The PDK used here is IHP SG13G2 with a modified .lib file: the timing, capacitance and power values were changed, while the .lef, .gds and wire RC files are unchanged. All results below are for the modified .lib, and differ from what the original PDK gives.

<file path="src/rtl/riscv_types.sv">
// Shared core types: the execution-unit writeback bundle and FP pipe limits.
package riscv_types;

    localparam int FP_PIPE_MAX_DEPTH = 8;

    typedef struct packed {
        logic [4:0] rd;
        logic       reg_write;
        logic       FP_reg_write;
        logic [2:0] wb_sel;
        logic [4:0] fflags;
        logic [7:0] rob_tag;
    } exe_p_mux_bus_type;

endpackage

</file>
<file path="src/rtl/fp_rd_match.sv">
// One pipeline stage's destination compared against the three issue sources.
// x0 is hardwired zero in the integer file, so it never creates a dependency.
module fp_rd_match (
    input  logic       valid,
    input  logic [4:0] rd,
    input  logic       reg_write,
    input  logic       fp_reg_write,
    input  logic [4:0] rs1,
    input  logic [4:0] rs2,
    input  logic [4:0] rs3,
    input  logic [2:0] rs_is_fp,
    input  logic [2:0] rs_used,
    output logic       match
);

    logic [2:0][4:0] rs;

    assign rs = {rs3, rs2, rs1};

    // OR of per-source hits; FP sources compare against FP writes only
    always_comb begin
        match = 1'b0;
        for (int i = 0; i < 3; i++) begin
            if (valid && rs_used[i] && (rd == rs[i])) begin
                if (rs_is_fp[i] && fp_reg_write) begin
                    match = 1'b1;
                end
                if (!rs_is_fp[i] && reg_write && (rs[i] != 5'd0)) begin
                    match = 1'b1;
                end
            end
        end
    end

endmodule

</file>
<file path="src/rtl/fp_pipe_ctrl.sv">
// Valid/sideband pipeline for multi-cycle FP units. Moves in lock-step with the
// datapath registers, whose load/clear strobes it also generates, and reports
// in-flight destinations plus a RAW hazard flag for the issue stage.
module fp_pipe_ctrl
    import riscv_types::*;
#(
    parameter  int DEPTH = 3,
    localparam int CNT_W = $clog2(DEPTH + 1)
) (
    input  logic                    clk,
    input  logic                    rst,
    input  logic                    en,
    input  logic [DEPTH-1:0]        clear,
    input  logic                    p_start,
    input  exe_p_mux_bus_type       pipeline_signals_i,
    output logic                    p_result,
    output exe_p_mux_bus_type       pipeline_signals_o,
    output logic [DEPTH-1:0]        stage_ld,
    output logic [DEPTH-1:0]        stage_clr,
    output logic [0:DEPTH-1][4:0]   uu_rd,
    output logic [DEPTH-1:0]        uu_reg_write,
    output logic [DEPTH-1:0]        uu_FP_reg_write,
    input  logic [4:0]              rs1,
    input  logic [4:0]              rs2,
    input  logic [4:0]              rs3,
    input  logic [2:0]              rs_is_fp,
    input  logic [2:0]              rs_used,
    output logic                    raw_hazard,
    output logic                    busy,
    output logic [CNT_W-1:0]        in_flight
);

    logic [DEPTH-1:0]              valid_q;
    exe_p_mux_bus_type [DEPTH-1:0] bus_q;
    logic [DEPTH-1:0]              match;
    logic [CNT_W-1:0]              count;

    // Clear beats advance so a flushed datapath register never loads garbage.
    assign stage_clr = clear;
    assign stage_ld  = {DEPTH{en}} & ~clear;

    for (genvar k = 0; k < DEPTH; k++) begin : g_stage
        logic              prev_valid;
        exe_p_mux_bus_type prev_bus;
        logic              v_q;
        exe_p_mux_bus_type b_q;

        if (k == 0) begin : g_head
            assign prev_valid = p_start;
            assign prev_bus   = pipeline_signals_i;
        end else begin : g_body
            // Pre-clear value of the predecessor: a stage cleared this edge
            // still hands its token forward.
            assign prev_valid = valid_q[k-1];
            assign prev_bus   = bus_q[k-1];
        end

        // Stage register: reset > clear > advance > hold
        always_ff @(posedge clk or negedge rst) begin
            if (!rst) begin
                v_q <= 1'b0;
                b_q <= '0;
            end else if (clear[k]) begin
                v_q <= 1'b0;
                b_q <= '0;
            end else if (en) begin
                v_q <= prev_valid;
                b_q <= prev_bus;
            end
        end

        assign valid_q[k]         = v_q;
        assign bus_q[k]           = b_q;
        assign uu_rd[k]           = v_q ? b_q.rd : 5'd0;
        assign uu_reg_write[k]    = v_q & b_q.reg_write;
        assign uu_FP_reg_write[k] = v_q & b_q.FP_reg_write;

        fp_rd_match u_match (
            .valid        (v_q),
            .rd           (b_q.rd),
            .reg_write    (b_q.reg_write),
            .fp_reg_write (b_q.FP_reg_write),
            .rs1          (rs1),
            .rs2          (rs2),
            .rs3          (rs3),
            .rs_is_fp     (rs_is_fp),
            .rs_used      (rs_used),
            .match        (match[k])
        );
    end

    // Popcount of valid stages
    always_comb begin
        count = '0;
        for (int i = 0; i < DEPTH; i++) begin
            count = count + CNT_W'(valid_q[i]);
        end
    end

    assign in_flight          = count;
    assign busy               = |valid_q;
    assign raw_hazard         = |match;
    assign p_result           = valid_q[DEPTH-1];
    assign pipeline_signals_o = bus_q[DEPTH-1];

endmodule

</file>
<file path="config.mk">
export PLATFORM = ihp-sg13g2
export DESIGN_NAME = fp_pipe_ctrl
export DESIGN_NICKNAME = d
export VERILOG_FILES = /design/src/rtl/riscv_types.sv /design/src/rtl/fp_rd_match.sv /design/src/rtl/fp_pipe_ctrl.sv
export SDC_FILE = /design/constraint.sdc
export NUM_CORES = 1
export LEC_CHECK = 0
export BUFFER_PORTS_ARGS = -buffer_cell sg13g2_buf_2
export CORE_MARGIN = 20
export CORE_UTILIZATION = 50
export CTS_CLUSTER_DIAMETER = 80
export DETAILED_ROUTE_END_ITERATION = 10
export LIB_FILES = /design/modified/sg13g2_stdcell_typ_1p20V_25C.lib
export PLACE_DENSITY = 0.81
export SLEW_MARGIN = 0
export SYNTH_ARGS = -nofsm -noshare
export SYNTH_HDL_FRONTEND = slang
export SYNTH_SLANG_ARGS = --single-unit
</file>
<file path="constraint.sdc">
create_clock -name clk -period 0.8 [get_ports clk]
set_input_delay 0.12 -clock clk [delete_from_list [all_inputs] [get_ports clk]]
set_output_delay 0.12 -clock clk [all_outputs]
set_load 0.05 [all_outputs]
</file>
<file path="ihp-sg13g2_excerpts/config.mk">
# Some lines of ihp-sg13g2/config.mk
# The design's config.mk overrides what is set with ?=.
export DONT_USE_CELLS += \
sg13g2_lgcp_1 \
sg13g2_sighold \
sg13g2_slgcp_1 \
sg13g2_dfrbp_2
export IO_PLACER_V ?= Metal2
export IO_PLACER_H ?= Metal3
export CORE_MARGIN ?= 17.5
export PLACE_DENSITY ?= 0.65
export MIN_ROUTING_LAYER    ?= Metal2
export MAX_ROUTING_LAYER    ?= Metal5
</file>
<file path="ihp-sg13g2_excerpts/tech.lef">
# Some lines of ihp-sg13g2/lef/sg13g2_tech.lef
LAYER Metal1
  TYPE ROUTING ;
  DIRECTION HORIZONTAL ;
  PITCH 0.42 ;
  WIDTH 0.16 ;
END Metal1
LAYER Metal2
  TYPE ROUTING ;
  DIRECTION VERTICAL ;
  PITCH 0.48 ;
  WIDTH 0.20 ;
END Metal2
LAYER Metal3
  TYPE ROUTING ;
  DIRECTION HORIZONTAL ;
  PITCH 0.42 ;
  WIDTH 0.20 ;
END Metal3
LAYER Metal4
  TYPE ROUTING ;
  DIRECTION VERTICAL ;
  PITCH 0.48 ;
  WIDTH 0.20 ;
END Metal4
LAYER Metal5
  TYPE ROUTING ;
  DIRECTION HORIZONTAL ;
  PITCH 0.42 ;
  WIDTH 0.20 ;
END Metal5
# Some lines of ihp-sg13g2/lef/sg13g2_stdcell.lef
SITE CoreSite
  CLASS CORE ;
  SIZE 0.48 BY 3.78 ;
END CoreSite
</file>
<file path="ihp-sg13g2_excerpts/setRC.tcl">
# Some lines of ihp-sg13g2/setRC.tcl
# kohm/um and pF/um, for estimates until the routed wires are extracted.
set_layer_rc -layer Metal2 -resistance 2.53519E-03 -capacitance 1.69121E-04
set_layer_rc -layer Metal3 -resistance 1.54329E-03 -capacitance 1.82832E-04
set_layer_rc -layer Metal4 -resistance 6.31424E-04 -capacitance 1.66454E-04
set_layer_rc -layer Metal5 -resistance 6.84051E-04 -capacitance 8.57431E-05
set_wire_rc -signal -resistance 2.07259E-03 -capacitance 1.73072E-04
set_wire_rc -clock -resistance 2.48603E-03 -capacitance 1.44812E-04
</file>
<file path="ihp-sg13g2_excerpts/modified/cells.lib">
/* modified .lib: these are not the original PDK's values */
/* An excerpt, not the whole library; the values are the modified ones that the flow read. It holds,
   for a selection of cell families, the type with the most instances after synthesis of the first
   run. It also covers part of the worst setup path after synthesis of the first run. Delay tables
   are given for some arcs of that path, cut to the rows and columns near its slews and loads. The
   other tables are samples, cut to their first index points. Other cells, attributes and tables are
   omitted. */
/* /design/modified/sg13g2_stdcell_typ_1p20V_25C.lib (modified) */
library (sg13g2_stdcell_typ_1p20V_25C) {
  delay_model : table_lookup;
  capacitive_load_unit (1,pf);
  leakage_power_unit : "1pW";
  time_unit : "1ns";
  voltage_unit : "1V";
  input_threshold_pct_fall : 50;
  input_threshold_pct_rise : 50;
  nom_voltage : 1.2;
  output_threshold_pct_fall : 50;
  output_threshold_pct_rise : 50;
  slew_lower_threshold_pct_fall : 20;
  slew_lower_threshold_pct_rise : 20;
  slew_upper_threshold_pct_fall : 80;
  slew_upper_threshold_pct_rise : 80;
  power_lut_template (POWER_7x7ds1) {
    variable_1 : input_transition_time;
    variable_2 : total_output_net_capacitance;
  }
  lu_table_template (TIMING_DELAY_7x7ds1) {
    variable_1 : input_net_transition;
    variable_2 : total_output_net_capacitance;
  }
  power_lut_template (passive_POWER_7x1ds1) {
    variable_1 : input_transition_time;
  }
  cell (sg13g2_a21oi_1) {
    area : 9.072;
    cell_leakage_power : 104.174;
    pin (Y) {
      direction : "output";
      function : "!((A1*A2)+B1)";
      internal_power () {
        related_pin : "B1";
        rise_power (POWER_7x7ds1) {
          index_1 ("0.0186, 0.0966, 0.174");
          index_2 ("0.001, 0.0234, 0.039");
          values ( \
            "0.00182997, 0.00219508, 0.0021614", \
            "0.00178146, 0.00199201, 0.0020312", \
            "0.00190712, 0.00192954, 0.0019781" \
          );
        }
      }
    }
    pin (A1) {
      direction : "input";
      capacitance : 0.00382768;
    }
    pin (A2) {
      direction : "input";
      capacitance : 0.00387285;
    }
    pin (B1) {
      direction : "input";
      capacitance : 0.00365543;
    }
  }
  cell (sg13g2_a21oi_2) {
    area : 14.5152;
    pin (Y) {
      direction : "output";
      function : "!((A1*A2)+B1)";
      timing () {
        related_pin : "A2";
        timing_sense : negative_unate;
        timing_type : combinational;
        cell_rise (TIMING_DELAY_7x7ds1) {
          index_1 ("0.0186, 0.0966");
          index_2 ("0.001, 0.0468");
          values ( \
            "0.0504854, 0.183866", \
            "0.0777631, 0.216667" \
          );
        }
      }
    }
    pin (A1) {
      direction : "input";
      capacitance : 0.00738256;
    }
    pin (A2) {
      direction : "input";
      capacitance : 0.00772196;
    }
    pin (B1) {
      direction : "input";
      capacitance : 0.00716294;
    }
  }
  cell (sg13g2_and2_1) {
    area : 9.072;
    cell_leakage_power : 127.977;
    pin (X) {
      direction : "output";
      function : "(A*B)";
      timing () {
        related_pin : "A";
        timing_sense : positive_unate;
        timing_type : combinational;
        cell_rise (TIMING_DELAY_7x7ds1) {
          index_1 ("0.0186, 0.0966, 0.174");
          index_2 ("0.001, 0.0234");
          values ( \
            "0.0457453, 0.0932066", \
            "0.0679562, 0.116089", \
            "0.0825316, 0.131235" \
          );
        }
      }
    }
    pin (A) {
      direction : "input";
      capacitance : 0.00244086;
    }
    pin (B) {
      direction : "input";
      capacitance : 0.00243468;
    }
  }
  cell (sg13g2_buf_1) {
    area : 7.2576;
    cell_leakage_power : 63.9839;
    pin (X) {
      direction : "output";
      function : "A";
    }
    pin (A) {
      direction : "input";
      capacitance : 0.00264817;
    }
  }
  cell (sg13g2_buf_2) {
    area : 9.072;
    pin (X) {
      direction : "output";
      function : "A";
      timing () {
        related_pin : "A";
        timing_sense : positive_unate;
        timing_type : combinational;
        cell_fall (TIMING_DELAY_7x7ds1) {
          index_1 ("0.0186, 0.0966, 0.174");
          index_2 ("0.001, 0.0468");
          values ( \
            "0.0512801, 0.102957", \
            "0.0817561, 0.134525", \
            "0.101793, 0.156162" \
          );
        }
      }
    }
    pin (A) {
      direction : "input";
      capacitance : 0.00306453;
    }
  }
  cell (sg13g2_dfrbpq_1) {
    area : 48.9888;
    cell_leakage_power : 387.992;
    pin (Q) {
      direction : "output";
      function : "IQ";
      timing () {
        related_pin : "CLK";
        timing_sense : non_unate;
        timing_type : rising_edge;
        cell_rise (TIMING_DELAY_7x7ds1) {
          index_1 ("0.0186, 0.0966, 0.174");
          index_2 ("0.001, 0.0234");
          values ( \
            "0.137555, 0.194969", \
            "0.170617, 0.228538", \
            "0.193206, 0.25102" \
          );
        }
      }
    }
    pin (CLK) {
      direction : "input";
      capacitance : 0.00393295;
      internal_power () {
        rise_power (passive_POWER_7x1ds1) {
          index_1 ("0.0186, 0.0966");
          values ( \
            "0.0160179, 0.0154577" \
          );
        }
      }
    }
    pin (D) {
      direction : "input";
      capacitance : 0.00201586;
    }
    pin (RESET_B) {
      direction : "input";
      capacitance : 0.00722306;
    }
    ff (IQ,IQN) {
      clear : "RESET_B'";
      clocked_on : "CLK";
      next_state : "D";
    }
  }
  cell (sg13g2_inv_1) {
    area : 5.4432;
    cell_leakage_power : 51.0326;
    pin (Y) {
      direction : "output";
      function : "!(A)";
      timing () {
        related_pin : "A";
        timing_sense : negative_unate;
        timing_type : combinational;
        cell_rise (TIMING_DELAY_7x7ds1) {
          index_1 ("0.0186, 0.0966");
          index_2 ("0.001, 0.0234, 0.039");
          values ( \
            "0.013984, 0.0577299, 0.0871332", \
            "0.0270867, 0.0866177, 0.117193" \
          );
        }
      }
    }
    pin (A) {
      direction : "input";
      capacitance : 0.0040431;
    }
  }
  cell (sg13g2_nand2b_1) {
    area : 9.072;
    cell_leakage_power : 84.8879;
    pin (Y) {
      direction : "output";
      function : "!(!A_N*B)";
      internal_power () {
        related_pin : "B";
        rise_power (POWER_7x7ds1) {
          index_1 ("0.0186, 0.0966, 0.174");
          index_2 ("0.001, 0.0234");
          values ( \
            "0.00301488, 0.00324083", \
            "0.00280139, 0.00304618", \
            "0.0029938, 0.00295714" \
          );
        }
      }
    }
    pin (A_N) {
      direction : "input";
      capacitance : 0.00208523;
    }
    pin (B) {
      direction : "input";
      capacitance : 0.00281359;
    }
  }
  cell (sg13g2_nand4_1) {
    area : 10.8864;
    pin (Y) {
      direction : "output";
      function : "!(A*B*C*D)";
      timing () {
        related_pin : "D";
        timing_sense : negative_unate;
        timing_type : combinational;
        cell_fall (TIMING_DELAY_7x7ds1) {
          index_1 ("0.0186, 0.0966, 0.174");
          index_2 ("0.0234, 0.039, 0.0648");
          values ( \
            "0.187841, 0.276076, 0.421577", \
            "0.208789, 0.297284, 0.443374", \
            "0.225674, 0.314556, 0.460624" \
          );
        }
      }
    }
    pin (A) {
      direction : "input";
      capacitance : 0.00267006;
    }
    pin (B) {
      direction : "input";
      capacitance : 0.00279962;
    }
    pin (C) {
      direction : "input";
      capacitance : 0.00281704;
    }
    pin (D) {
      direction : "input";
      capacitance : 0.00278939;
    }
  }
  cell (sg13g2_nor3_1) {
    area : 9.072;
    cell_leakage_power : 66.5589;
    pin (Y) {
      direction : "output";
      function : "!(A+B+C)";
      timing () {
        related_pin : "C";
        timing_sense : negative_unate;
        timing_type : combinational;
        cell_fall (TIMING_DELAY_7x7ds1) {
          index_1 ("0.0186, 0.0966");
          index_2 ("0.001, 0.0234");
          values ( \
            "0.0167049, 0.0513149", \
            "0.0331964, 0.0836101" \
          );
        }
      }
    }
    pin (A) {
      direction : "input";
      capacitance : 0.00310131;
    }
    pin (B) {
      direction : "input";
      capacitance : 0.00311293;
    }
    pin (C) {
      direction : "input";
      capacitance : 0.00298572;
    }
  }
  cell (sg13g2_nor4_2) {
    area : 21.7728;
    pin (Y) {
      direction : "output";
      function : "!(A+B+C+D)";
      timing () {
        related_pin : "B";
        timing_sense : negative_unate;
        timing_type : combinational;
        cell_rise (TIMING_DELAY_7x7ds1) {
          index_1 ("0.0186, 0.0966, 0.174");
          index_2 ("0.001, 0.0468");
          values ( \
            "0.0744814, 0.266846", \
            "0.0922404, 0.285536", \
            "0.103799, 0.300399" \
          );
        }
      }
    }
    pin (A) {
      direction : "input";
      capacitance : 0.00593165;
    }
    pin (B) {
      direction : "input";
      capacitance : 0.00588867;
    }
    pin (C) {
      direction : "input";
      capacitance : 0.00584222;
    }
    pin (D) {
      direction : "input";
      capacitance : 0.00569999;
    }
  }
  cell (sg13g2_o21ai_1) {
    area : 9.072;
    cell_leakage_power : 126.64;
    pin (Y) {
      direction : "output";
      function : "!((A1+A2)*B1)";
      timing () {
        related_pin : "A1";
        timing_sense : negative_unate;
        timing_type : combinational;
        cell_rise (TIMING_DELAY_7x7ds1) {
          index_1 ("0.0186, 0.0966, 0.174");
          index_2 ("0.001, 0.0234, 0.039");
          values ( \
            "0.035426, 0.118522, 0.175422", \
            "0.0505346, 0.135697, 0.192746", \
            "0.0603585, 0.150395, 0.207653" \
          );
        }
      }
    }
    pin (A1) {
      direction : "input";
      capacitance : 0.00418072;
    }
    pin (A2) {
      direction : "input";
      capacitance : 0.00414234;
    }
    pin (B1) {
      direction : "input";
      capacitance : 0.00397994;
    }
  }
  cell (sg13g2_or2_1) {
    area : 9.072;
    cell_leakage_power : 130.98;
    pin (X) {
      direction : "output";
      function : "(A+B)";
    }
    pin (A) {
      direction : "input";
      capacitance : 0.00266625;
    }
    pin (B) {
      direction : "input";
      capacitance : 0.00248089;
    }
  }
  cell (sg13g2_or4_1) {
    area : 14.5152;
    pin (X) {
      direction : "output";
      function : "(A+B+C+D)";
      timing () {
        related_pin : "C";
        timing_sense : positive_unate;
        timing_type : combinational;
        cell_fall (TIMING_DELAY_7x7ds1) {
          index_1 ("0.0186, 0.0966");
          index_2 ("0.001, 0.0234");
          values ( \
            "0.144627, 0.220003", \
            "0.166923, 0.242854" \
          );
        }
      }
    }
    pin (A) {
      direction : "input";
      capacitance : 0.00279488;
    }
    pin (B) {
      direction : "input";
      capacitance : 0.00269692;
    }
    pin (C) {
      direction : "input";
      capacitance : 0.00266154;
    }
    pin (D) {
      direction : "input";
      capacitance : 0.00257287;
    }
  }
  cell (sg13g2_xnor2_1) {
    area : 14.5152;
    cell_leakage_power : 149.971;
    pin (Y) {
      direction : "output";
      function : "!(A^B)";
      timing () {
        related_pin : "A";
        timing_sense : non_unate;
        timing_type : combinational;
        cell_rise (TIMING_DELAY_7x7ds1) {
          index_1 ("0.0186, 0.0966, 0.174");
          index_2 ("0.001, 0.0234, 0.039");
          values ( \
            "0.0353575, 0.12117, 0.179626", \
            "0.0532596, 0.142079, 0.200771", \
            "0.0643807, 0.160139, 0.219338" \
          );
        }
      }
    }
    pin (A) {
      direction : "input";
      capacitance : 0.00798294;
    }
    pin (B) {
      direction : "input";
      capacitance : 0.0072254;
    }
  }
}
</file>
(results with the modified .lib)
# ---- Word-level counts from Yosys, hierarchy flattened
# Index checks and enable logic that the tools add are counted.
dict set report totals {
  out_inout_bits 55
  regBits 72
  wordCells 138
}
dict set report op_classes {
  mux 42
  add_sub_neg 2
  eq_ne 9
  n_reduce_logical 56
  bitwise 8
}
# operator n
set op_table {}
lappend op_table {{$mux W23} 6}
lappend op_table {{$eq A5 B5 Y1} 9}
lappend op_table {{$logic_and A1 B1 Y1} 45}
lappend op_table {{$mux W1} 33}
lappend op_table {{$mux W5} 3}
lappend op_table {{$reduce_bool A5 Y1} 3}
lappend op_table {{$and A1 B1 Y1} 6}
lappend op_table {{$reduce_bool A2 Y1} 3}
lappend op_table {{$reduce_or A3 Y1} 2}
lappend op_table {{$and A3 B3 Y3} 1}
lappend op_table {{$logic_not A1 Y1} 3}
lappend op_table {{$not A3 Y3} 1}
lappend op_table {{$add A1 B1 Y2} 1}
lappend op_table {{$add A2 B1 Y2} 1}

# ---- Logic depth before layout (Yosys ltp)
# Gate-level depths: netlist of the first run.
dict set report logic_depth {
  ltp_word 12
  ltp_mapped 7
}

# ---- Cells and area by module
# From an unflattened synthesis of the first run, not the netlist that was laid out.
dict set report unflattened {
  cells_unflattened 484
  hier_area_um2 7647.7
}
# mod instances area_per_inst_um2 cells_per_inst
set by_module_without_submodules {}
lappend by_module_without_submodules {fp_pipe_ctrl 1 6188.9 373}
lappend by_module_without_submodules {fp_rd_match 3 486.3 37}

# ---- Worst setup path before layout of the first run
# Ideal clock, no wire load.
dict set report synth_path {
  kind {input to output}
  start {input rs2[4]}
  end {output raw_hazard}
  n_path_buf 1
  arrival_time_ps 901
  required_time_ps 680
  path_slack_ps -221
  cell_stages 6
  cell_sequence {buf_2 -> or4_1 -> a21oi_2 -> nor3_1 -> nor4_2 -> nand4_1}
}
dict set report synth_between {
  elab_chain_cells 8
  word_cells_on_any_way 26
  cone_classes {3 x eq/ne; 15 x mux; 8 x reduce/logical}
}
# item line_no
set synth_rtl {}
lappend synth_rtl {{from (decl)} fp_pipe_ctrl.sv:24} ;# input logic [4:0] rs2,
lappend synth_rtl {{$reduce_bool A5 Y1} fp_rd_match.sv:28} ;# if (!rs_is_fp[i] && reg_write && (rs[i] != 5'd0)) begin
lappend synth_rtl {{$logic_and A1 B1 Y1} fp_rd_match.sv:28}
lappend synth_rtl {{$mux W1} fp_rd_match.sv:28}
lappend synth_rtl {{$mux W1} fp_rd_match.sv:24} ;# if (valid && rs_used[i] && (rd == rs[i])) begin
lappend synth_rtl {{$mux W1} fp_rd_match.sv:25} ;# if (rs_is_fp[i] && fp_reg_write) begin
lappend synth_rtl {{$mux W1} fp_rd_match.sv:28}
lappend synth_rtl {{$mux W1} fp_rd_match.sv:24}
lappend synth_rtl {{$reduce_or A3 Y1 *} fp_pipe_ctrl.sv:102} ;# assign raw_hazard = |match;
lappend synth_rtl {{to (decl)} fp_pipe_ctrl.sv:28} ;# output logic raw_hazard,
# Mark *: on every way between the ends. The rest lies on a longest branch, timed or not.

# ---- Worst setup path in the final report of the first run
dict set report layout_path {
  start {register g_stage[0].b_q (netlist bit bus_q[22])}
  end {output raw_hazard}
}
dict set report layout_between {
  elab_chain_cells 10
  word_cells_on_any_way 14
  cone_classes {3 x eq/ne; 7 x mux; 4 x reduce/logical}
}
# item line_no
set layout_rtl {}
lappend layout_rtl {{from (decl)} fp_pipe_ctrl.sv:46} ;# exe_p_mux_bus_type b_q;
lappend layout_rtl {{from (signal assigned)} fp_pipe_ctrl.sv:68} ;# b_q <= prev_bus;
lappend layout_rtl {{$eq A5 B5 Y1} fp_rd_match.sv:24}
lappend layout_rtl {{$logic_and A1 B1 Y1} fp_rd_match.sv:24}
lappend layout_rtl {{$mux W1} fp_rd_match.sv:24}
lappend layout_rtl {{$mux W1} fp_rd_match.sv:25}
lappend layout_rtl {{$mux W1} fp_rd_match.sv:28}
lappend layout_rtl {{$mux W1} fp_rd_match.sv:24}
lappend layout_rtl {{$mux W1} fp_rd_match.sv:25}
lappend layout_rtl {{$mux W1} fp_rd_match.sv:28}
lappend layout_rtl {{$mux W1 *} fp_rd_match.sv:24}
lappend layout_rtl {{$reduce_or A3 Y1 *} fp_pipe_ctrl.sv:102}
# Marked as above.

# ---- Cells and area after synthesis of the first run, for the excerpt's cell types
# lib_cell n area_um2
set synth_cells_by_type {}
lappend synth_cells_by_type {nand2b_1 86 780.2}
lappend synth_cells_by_type {a21oi_1 77 698.5}
lappend synth_cells_by_type {dfrbpq_1 72 3527.2}
lappend synth_cells_by_type {buf_1 47 341.1}
lappend synth_cells_by_type {xnor2_1 37 537.1}
lappend synth_cells_by_type {and2_1 22 199.6}
lappend synth_cells_by_type {buf_2 21 190.5}
lappend synth_cells_by_type {nand4_1 15 163.3}
lappend synth_cells_by_type {nor3_1 9 81.6}
lappend synth_cells_by_type {or2_1 2 18.1}
lappend synth_cells_by_type {nor4_2 1 21.8}
lappend synth_cells_by_type {a21oi_2 1 14.5}
lappend synth_cells_by_type {or4_1 1 14.5}
lappend synth_cells_by_type {o21ai_1 1 9.1}
lappend synth_cells_by_type {inv_1 1 5.4}
lappend synth_cells_by_type {{other types (10)} 104 916.2}
lappend synth_cells_by_type {total 497 7518.8}

# ---- Slew, load and delay along the worst setup path after synthesis of the first run
# Ideal clock, no wire load.
dict set report synth_launch {
  kind {input to output}
  port_arrival_ns 0.1200
}
# lib_cell arc edge_in_out input_slew_ns fanout output_load_pF cell_delay_ns t_out_ns
set synth_arcs {}
lappend synth_arcs {buf_2 A->X fall->fall 0.0000 5 0.0288 0.0752 0.1952}
lappend synth_arcs {or4_1 C->X fall->fall 0.0467 1 0.0076 0.1750 0.3702}
lappend synth_arcs {a21oi_2 A2->Y fall->rise 0.0494 1 0.0031 0.0674 0.4376}
lappend synth_arcs {nor3_1 C->Y rise->fall 0.0410 1 0.0059 0.0300 0.4676}
lappend synth_arcs {nor4_2 B->Y fall->rise 0.0244 1 0.0029 0.0838 0.5514}
lappend synth_arcs {nand4_1 D->Y rise->fall 0.0614 1 0.0500 0.3499 0.9013}
dict set report synth_capture {
  arrival_time_ns 0.9013
  required_time_ns 0.6800
  path_slack_ns -0.2213
}

(results with the modified .lib)
==> results.ini, run 1 <==
[placed_design]
place.gp.congestion=0.5621
port_buffers=105
placedCellCount=642
place_hpwl_um=13720

[setup_path]
crit_type=flop to output pin
r2r_slack_ps=150
arrival_ps=1070
path_max_fanout=2
crit_required_ps=680
path_cells=xnor2_1, nand4_1, nor3_2, or2_1, a22oi_1, nand4_1, buf_4
cp_top_family=simple AND/OR/NAND/NOR gates
path_common_cell=nand4_1
endpoint_kind=output pin
crit_path_top_delay_cell=dfrbpq_2
worst_path_largest_cell_delay_ps=180
critPathBufInv=1
startpoint_type=flop

[grt]
grt_overflow=0
track_usage_pct=9.996
antenna_found_initial=0
grt_pass1_vias=4220
grt_pass1_wl_um=29790
grt_start_max_net_pins=17

[sta]
fmax_mhz=839.8
relSlewSlack_pct=91.66
tightest_slew_ps=209.0
maxSlewViolCount=0
rsz0062_at_grt=yes
skew_ps=4.253
fin_hold_ws_ps=52.23
min_period_ps=1191
hold_viol_final=0
fin_crit_sh_pct=148.8
setup_viol=27
setup_ws_ps=-390.8
drv_fanout=1

[yosys]
avgSynthCellArea_um2=15.13
ys_ff_latch=72
ys_types=25
synth_area_leaders=dfrbpq_1 47%, nand2b_1 10%, a21oi_1 9.3%, xnor2_1 7.1%, nand2_1 7.0%
synth_top_area_share_pct=46.91
ys_seq_area_share_pct=46.91
synth_top_cell_by_area=dfrbpq_1
synth_mux_area_share_pct=0
synth_comb_area_leader=simple AND/OR/NAND/NOR gates
synthSimpleGateAreaFrac_pct=25.84
synth_xor_area_share_pct=9.073
syn_area_mm2=0.007519
synth_fp_nets=548
syn-instance-count=497
synth_compound_area_share_pct=9.749
yosys_warnings=1

[power]
power_leakage_nw=218.6
finalPower_mw=11.42
power_density_mw_per_mm2=1037
ir_drop_v=0.02093

[worst_hold_path]
hold_class=input pin to flop

[layout]
fin_cells=706
fill_cells=551
layout_commonest_cell=buf_2
drive_above_1_share_pct=31.87
nets=751
final_cell_mix=96 x buf_2, 86 x nand2b_1, 76 x a21oi_1
syn_to_final_growth_pct=46.45
diodes=0

[route]
drc=0
ant_nets=0
routedWlPerCell_um=28.10
wl_metal2_um=10570
vias_per_cell=6.059
drt_pass1_iterations=4
vias=4278
wl_metal3_um=7967
wl_metal4_um=1269
drt_iter0_drc=268
drt-total-wl_um=19840

[die]
die_w_um=162.6
start_util_pct=52.42
die_area_mm2=0.02645
fp.dieH_um=162.6
io_pins=106
coreArea_mm2=0.01434
taps=0
rows=31

[status]
violations=max-fanout violations, negative setup slack
status=finished, violations left

[clock_tree]
clk_latency_ps=290
clock-sinks=72
cts_buffers=17
cts_tree=done
path_clk_slew_ps=30
cts.path.max_buffers=2
root_buffer=buf_4
htree_levels=4

[job]
maxCapViolations=0

[area by class of cell]
class / instances / area, µm² / area share [%]
clock buffers: 17 / 391.9 / 3.559
inverters: 1 / 5.443 / 0.04943
multi-input cells: 350 / 3427 / 31.13
repair buffers: 258 / 3580 / 32.51
flip-flops and latches: 72 / 3563 / 32.36
clock inverters: 8 / 43.55 / 0.3955
[Yosys cell counts]
master,instances
o21ai_1,1
nor4_1,5
nand2_1,73
dfrbpq_1,72
a21oi_2,1
buf_4,5
buf_8,1
and3_1,1
nor2b_1,3
or4_1,1
buf_2,21
xnor2_1,37
nand3_1,2
nand2b_1,86
nand4_1,15
a22oi_1,1
or2_1,2
nor3_1,9
buf_1,47
nor4_2,1
nor2_1,3
a21oi_1,77
inv_1,1
and2_1,22
xor2_1,10
[tightest hold or removal path, cell delays in order]
cell	delay, ps
buf_2	100
nand2_1	40
a21oi_1	50
[worst paths after layout]
check                                            from                                  to  cells past startpoint
min reg2reg                     bus_q[34]$_DFFE_PN0P_  pipeline_signals_o[11]$_DFFE_PN0P_                      2
max                             bus_q[22]$_DFFE_PN0P_                          raw_hazard                      7
min                                                en               bus_q[10]$_DFFE_PN0P_                      3
min in group asynchronous                         rst   pipeline_signals_o[0]$_DFFE_PN0P_                      1
max in group asynchronous                         rst               bus_q[38]$_DFFE_PN0P_                      2
max reg2reg                g_stage[0].v_q$_DFFE_PN0P_          g_stage[1].v_q$_DFFE_PN0P_                      6
[flip-flops by register name (all words and copies together), names as in the netlist]
signal and count:
pipeline_signals_o 23, bus_q 46, p_result 1, g_stage.v_q 2
[power breakdown]
group,total (mW),switching (mW),internal [mW]
Sequential,7.34,0.0558,7.28
Clock,2.87,1.21,1.66
Combinational,1.21,0.562,0.651
Total,11.4,1.83,9.59
[routing by layer]
metal   GRT usage (%)  part of all wire [%]  up-vias
Metal5              0                  0.18        -
Metal2          27.09                    53     1997
Metal1              -                     -     2055
Metal3          13.87                    40      220
Metal4         0.7283                   6.4        6
[per-stage QoR]
step | TNS, ps | utilization (%) | setup WS (ps) | instance area [µm²]
detailed placement | -174.3 | 61.91 | -174.3 | 8880
global route | -4095 | 76.77 | -441.8 | 11010
global placement | -147.4 | 61.91 | -147.4 | 8880
CTS | -2865 | 75.22 | -354.2 | 10790
finish | -3112 | 76.77 | -390.8 | 11010
floorplan | -198.0 | - | -198.0 | 7532
[logic make-up after synthesis]
| group | after synthesis |
|---|---|
| AND/OR/NAND/NOR | 223 |
| AO/OA/AOI/OAI | 80 |
| buffers and inverters | 75 |
| flip-flops | 72 |
| XOR/XNOR | 47 |
[what timing repair did]
item / in CTS / in global routing
gates cloned: 0 / 0
endpoints found under the setup margin: 32 / 33
setup buffers: 13 / 7
gates resized for setup: 134 / 39
endpoints found under the hold margin: 28 / 0
pin swaps: 9 / 5
hold buffers: 26 / 0
Note: power is estimated with default switching activity, not from simulation.
==> run 2: changes to the inputs <==
--- a/config.mk
+++ b/config.mk
@@ -12,6 +12,7 @@
 export DETAILED_ROUTE_END_ITERATION = 10
 export LIB_FILES = /design/modified/sg13g2_stdcell_typ_1p20V_25C.lib
 export PLACE_DENSITY = 0.81
+export RECOVER_POWER = 100
 export SLEW_MARGIN = 0
 export SYNTH_ARGS = -nofsm -noshare
 export SYNTH_HDL_FRONTEND = slang
(results with the modified .lib)
==> run 2 against run 1 <==
Compared with the run above: die area is the same; sequential share of layout area increased by 0.34 points; first-iteration DRC count is 12% lower; the flow still finishes with violations (max-fanout violations, negative setup slack); final cell count unchanged; sequential power barely moved; hold slack improved by 11 ps; utilization fell by 0.81 points; largest cell class is now flip-flops and latches; critical endpoint unchanged; critical path type unchanged.
==> results.ini, run 2 (synthesis results as in run 1) <==
[clock_tree]
cts.path.max_buffers=2
root_buffer=buf_4
path_clk_slew_ps=30
cts_buffers=17
clk_latency_ps=290
htree_levels=4
cts_tree=done
clock-sinks=72

[grt]
busiest_layer=Metal2
grt_pass1_vias=4220
track_usage_pct=9.996
grt_util_metal2_pct=27.09
grt_pass1_wl_um=29790
grt_start_max_net_pins=17
grt_util_metal4_pct=0.7283
metal3_usage_pct=13.87
antenna_found_initial=0
grt_overflow=0

[route]
ant_nets=0
drt_pass1_iterations=4
vias=4270
wl_metal2_um=10600
routedWlPerCell_um=28.06
vias_per_cell=6.048
drt_iter0_drc=235
drc=0
wl_metal4_um=1186
drt-total-wl_um=19810
wl_metal3_um=7997

[setup_path]
path_max_fanout=2
startpoint_type=flop
crit_type=flop to output pin
arrival_ps=1070
crit_required_ps=680
endpoint_kind=output pin

[die]
start_util_pct=52.42
die_area_mm2=0.02645
fp.dieH_um=162.6
taps=0
coreArea_mm2=0.01434
io_pins=106
die_w_um=162.6
rows=31

[power]
power_leakage_nw=220.3
power_density_mw_per_mm2=1044
ir_drop_v=0.02092
finalPower_mw=11.38

[job]
maxCapViolations=0

[status]
violations=max-fanout violations, negative setup slack
status=finished, violations left

[sta]
fin_setup_tns_ps=-3095
maxSlewViolCount=0
min_period_ps=1192
drv_fanout=1
skew_ps=4.364
relSlewSlack_pct=89.67
fin_hold_ws_ps=63.69
rsz0062_at_grt=yes
hold_viol_final=0
fmax_mhz=838.8
setup_ws_ps=-392.2
setup_viol=26
fin_crit_sh_pct=149.0
tightest_slew_ps=259.0

[layout]
drive_above_1_share_pct=29.32
diodes=0
utilization_pct=75.96
nets=751
fill_cells=564
final_cell_mix=86 x nand2b_1, 85 x buf_2, 84 x buf_1
largest_register_ffs=46
layout_commonest_cell=nand2b_1
syn_to_final_growth_pct=44.91
regArea_mm2=0.003563
multi_input_area_mm2=0.003427

[placed_design]
place.gp.congestion=0.5621
place_hpwl_um=13720
port_buffers=105

[worst_hold_path]
hold_class=input pin to flop

## run 2: final timing paths
| check | startpoint | end | slack [ps] | depth (start not counted) |
|---|---|---|---|---|
| worst max-delay path | bus_q[22]$_DFFE_PN0P_ | raw_hazard | -390 | 7 |
| min in group asynchronous | rst | pipeline_signals_o[0]$_DFFE_PN0P_ | 110 | 1 |
| max in group asynchronous | rst | bus_q[41]$_DFFE_PN0P_ | 180 | 3 |
| worst min register to register | bus_q[34]$_DFFE_PN0P_ | pipeline_signals_o[11]$_DFFE_PN0P_ | 260 | 2 |
| worst max register to register | g_stage[0].v_q$_DFFE_PN0P_ | g_stage[1].v_q$_DFFE_PN0P_ | 150 | 6 |
| worst min-delay path | clear[2] | pipeline_signals_o[11]$_DFFE_PN0P_ | 60 | 3 |
## run 2: timing repair
item                                    CTS  global route
hold endpoints to repair                 28             0
resized for setup                       134            39
cloned                                    0             0
hold buffers                             26             0
pin swaps                                 9             5
setup buffers                            13             7
endpoints found under the setup margin   32            33
## run 2: final cells by class
cell class	instances	share of cell area, %
clock buffer	17	3.597
clock inverter	8	0.3997
inverter	1	0.04996
multi-input combinational	350	31.46
sequential	72	32.71
timing repair buffer	258	31.79
## run 2: metal layers
metal | vias up | part of all wire (%)
Metal1 | 2057 | -
Metal2 | 2007 | 53
Metal3 | 202 | 40
Metal4 | 4 | 6.0
Metal5 | - | 0.13
## run 2: where the power goes
part / total, mW / switching [mW] / internal [mW]
registers: 7.34 / 0.0560 / 7.28
logic: 1.18 / 0.557 / 0.620
clock network: 2.87 / 1.21 / 1.66
total: 11.4 / 1.82 / 9.56
## run 2: worst max-delay path, cell delays in order (launching register included)
cell      delay [ps]
dfrbpq_2         180
xnor2_1           70
nand4_1          130
nor3_2           100
or2_1             90
a22oi_1           70
nand4_1           40
buf_4            100
## run 2: per-stage QoR
step                      cells  setup WS, ps  area [µm²]
after floorplan             497        -198.0        7532
after global placement      642        -147.4        8880
after detailed placement    642        -174.3        8880
after CTS                   703        -354.2       10790
final                       706        -392.2       10900
after global routing        706        -441.8       10900
==> run 3: changes to the inputs <==
--- a/config.mk
+++ b/config.mk
@@ -6,13 +6,13 @@
 export NUM_CORES = 1
 export LEC_CHECK = 0
 export BUFFER_PORTS_ARGS = -buffer_cell sg13g2_buf_2
-export CORE_MARGIN = 20
 export CORE_UTILIZATION = 50
 export CTS_CLUSTER_DIAMETER = 80
 export DETAILED_ROUTE_END_ITERATION = 10
 export LIB_FILES = /design/modified/sg13g2_stdcell_typ_1p20V_25C.lib
 export PLACE_DENSITY = 0.81
 export RECOVER_POWER = 100
+export REMOVE_ABC_BUFFERS = 1
 export SLEW_MARGIN = 0
 export SYNTH_ARGS = -nofsm -noshare
 export SYNTH_HDL_FRONTEND = slang
(results with the modified .lib)
==> run 3 against run 2 <==
Compared with the run above: the flow still finishes with violations (max-fanout violations, negative setup slack); final cell count rose by 1.3%; clock-buffer cell count unchanged; combinational power is essentially flat; clock power is essentially flat; highest routed layer unchanged; sequential power is essentially flat; flip-flop and latch count did not move; sequential share of layout area shrank 0.39 points; critical path type unchanged; critical path depth unchanged; register-to-register slack lost 40 ps; first-iteration DRC count rose by 63%; via count down 0.30%; largest power group unchanged; final area up 1.1%.
==> results.ini, run 3 (synthesis results as in run 1) <==
[status]
status=finished, violations left
violations=max-fanout violations, negative setup slack

[setup_path]
startpoint_type=flop
path_max_fanout=4
endpoint_kind=output pin
crit_type=flop to output pin
crit_required_ps=680
arrival_ps=1080

[sta]
setup_ws_ps=-396.2
skew_ps=4.850
tightest_slew_ps=255.7
rsz0062_at_grt=yes
hold_viol_final=0
setup_viol=26
min_period_ps=1196
drv_fanout=1
relSlewSlack_pct=89.80
fin_crit_sh_pct=149.5
fmax_mhz=836.0
maxSlewViolCount=0

[layout]
fin_cells=715
diodes=0
fill_cells=596
final_cell_mix=98 x buf_1, 86 x nand2b_1, 80 x buf_2
largest_register_ffs=46
layout_commonest_cell=buf_1
utilization_pct=74.69
nets=760
syn_to_final_growth_pct=46.50
drive_above_1_share_pct=28.11

[route]
vias_per_cell=5.954
vias=4257
drt_iter0_drc=383
drc=0
ant_nets=0
drt_pass1_iterations=4
drt-total-wl_um=19390
routedWlPerCell_um=27.12

[placed_design]
port_buffers=105
place_hpwl_um=13310
place.gp.congestion=0.5184
placedCellCount=654

[clock_tree]
root_buffer=buf_4
cts.path.max_buffers=2
htree_levels=4
clock-sinks=72
cts_buffers=17
clk_latency_ps=300
path_clk_slew_ps=30
cts_tree=done

[worst_hold_path]
hold_class=input pin to flop

[die]
start_util_pct=50.98
fp.dieH_um=157.6
die_area_mm2=0.02485
die_w_um=157.6
taps=0
rows=32
io_pins=106
coreArea_mm2=0.01475

[job]
maxCapViolations=0

[grt]
antenna_found_initial=0
grt_pass1_vias=4247
grt_pass1_wl_um=29130
grt_overflow=0
track_usage_pct=10.43
grt_start_max_net_pins=17

[power]
power_density_mw_per_mm2=1033
power_leakage_nw=231.6
ir_drop_v=0.01492

[run 3: report_power, final]
group | switching, mW | internal [mW]
Clock | 1.22 | 1.66
Sequential | 0.0556 | 7.28
Combinational | 0.554 | 0.613
Total | 1.83 | 9.55
[run 3: what timing repair did]
action,4_1_cts,5_1_grt
hold endpoints to repair,26,0
resized for setup,148,40
pin swaps,7,4
hold buffers,27,0
setup buffers,9,8
setup endpoints to repair,33,33
[run 3: path summary, 6_finish.rpt]
path                                                     from                            endpoint  slack, ps  depth (start not counted)
setup / recovery           pipeline_signals_o[22]$_DFFE_PN0P_                          raw_hazard       -400                          7
hold / removal                                       clear[2]  pipeline_signals_o[20]$_DFFE_PN0P_         20                          2
setup reg to reg                         p_result$_DFFE_PN0P_                p_result$_DFFE_PN0P_        110                          6
hold reg to reg                          bus_q[9]$_DFFE_PN0P_               bus_q[32]$_DFFE_PN0P_        250                          2
max in group asynchronous                                 rst  pipeline_signals_o[12]$_DFFE_PN0P_        190                          3
min in group asynchronous                                 rst   pipeline_signals_o[9]$_DFFE_PN0P_         80                          1
[run 3: per-stage QoR]
| step | hold slack, ps | setup TNS [ps] | total power, mW | area, µm² | worst slack (ps) |
|---|---|---|---|---|---|
| floorplan | 170.0 | -348.7 | 7.766 | 6891 | -274.2 |
| global placement | 243.3 | -152.7 | 8.294 | 8903 | -152.7 |
| detailed placement | 245.0 | -158.4 | 8.325 | 8903 | -158.4 |
| CTS | 9.428 | -2784 | 11.36 | 10770 | -362.6 |
| global route | 7.218 | -4868 | 11.65 | 11020 | -469.9 |
| finish | 18.38 | -3145 | 11.38 | 11020 | -396.2 |
[run 3: area by class of cell]
class	instances	area [µm²]	area share, %
multi-input combinational	350	3436	31.20
inverter	1	5.443	0.04942
timing repair buffer	267	3578	32.48
clock inverter	8	43.55	0.3953
clock buffer	17	391.9	3.558
sequential	72	3560	32.32
[run 3: critical path: stages (launching register included)]
cell and delay, ps:
dfrbpq_2 190, xor2_1 70, nor4_1 140, nand2b_1 110
nand2_1 60, a22oi_1 60, nand4_1 40, buf_4 100
[run 3: routing by layer]
| metal | track usage (%) | up-vias | wire [µm] |
|---|---|---|---|
| Metal1 | - | 2079 | - |
| Metal2 | 28.23 | 1967 | 10510 |
| Metal3 | 14.71 | 208 | 7642 |
| Metal4 | 0.3678 | 3 | 1214 |
| Metal5 | 0 | - | 20 |
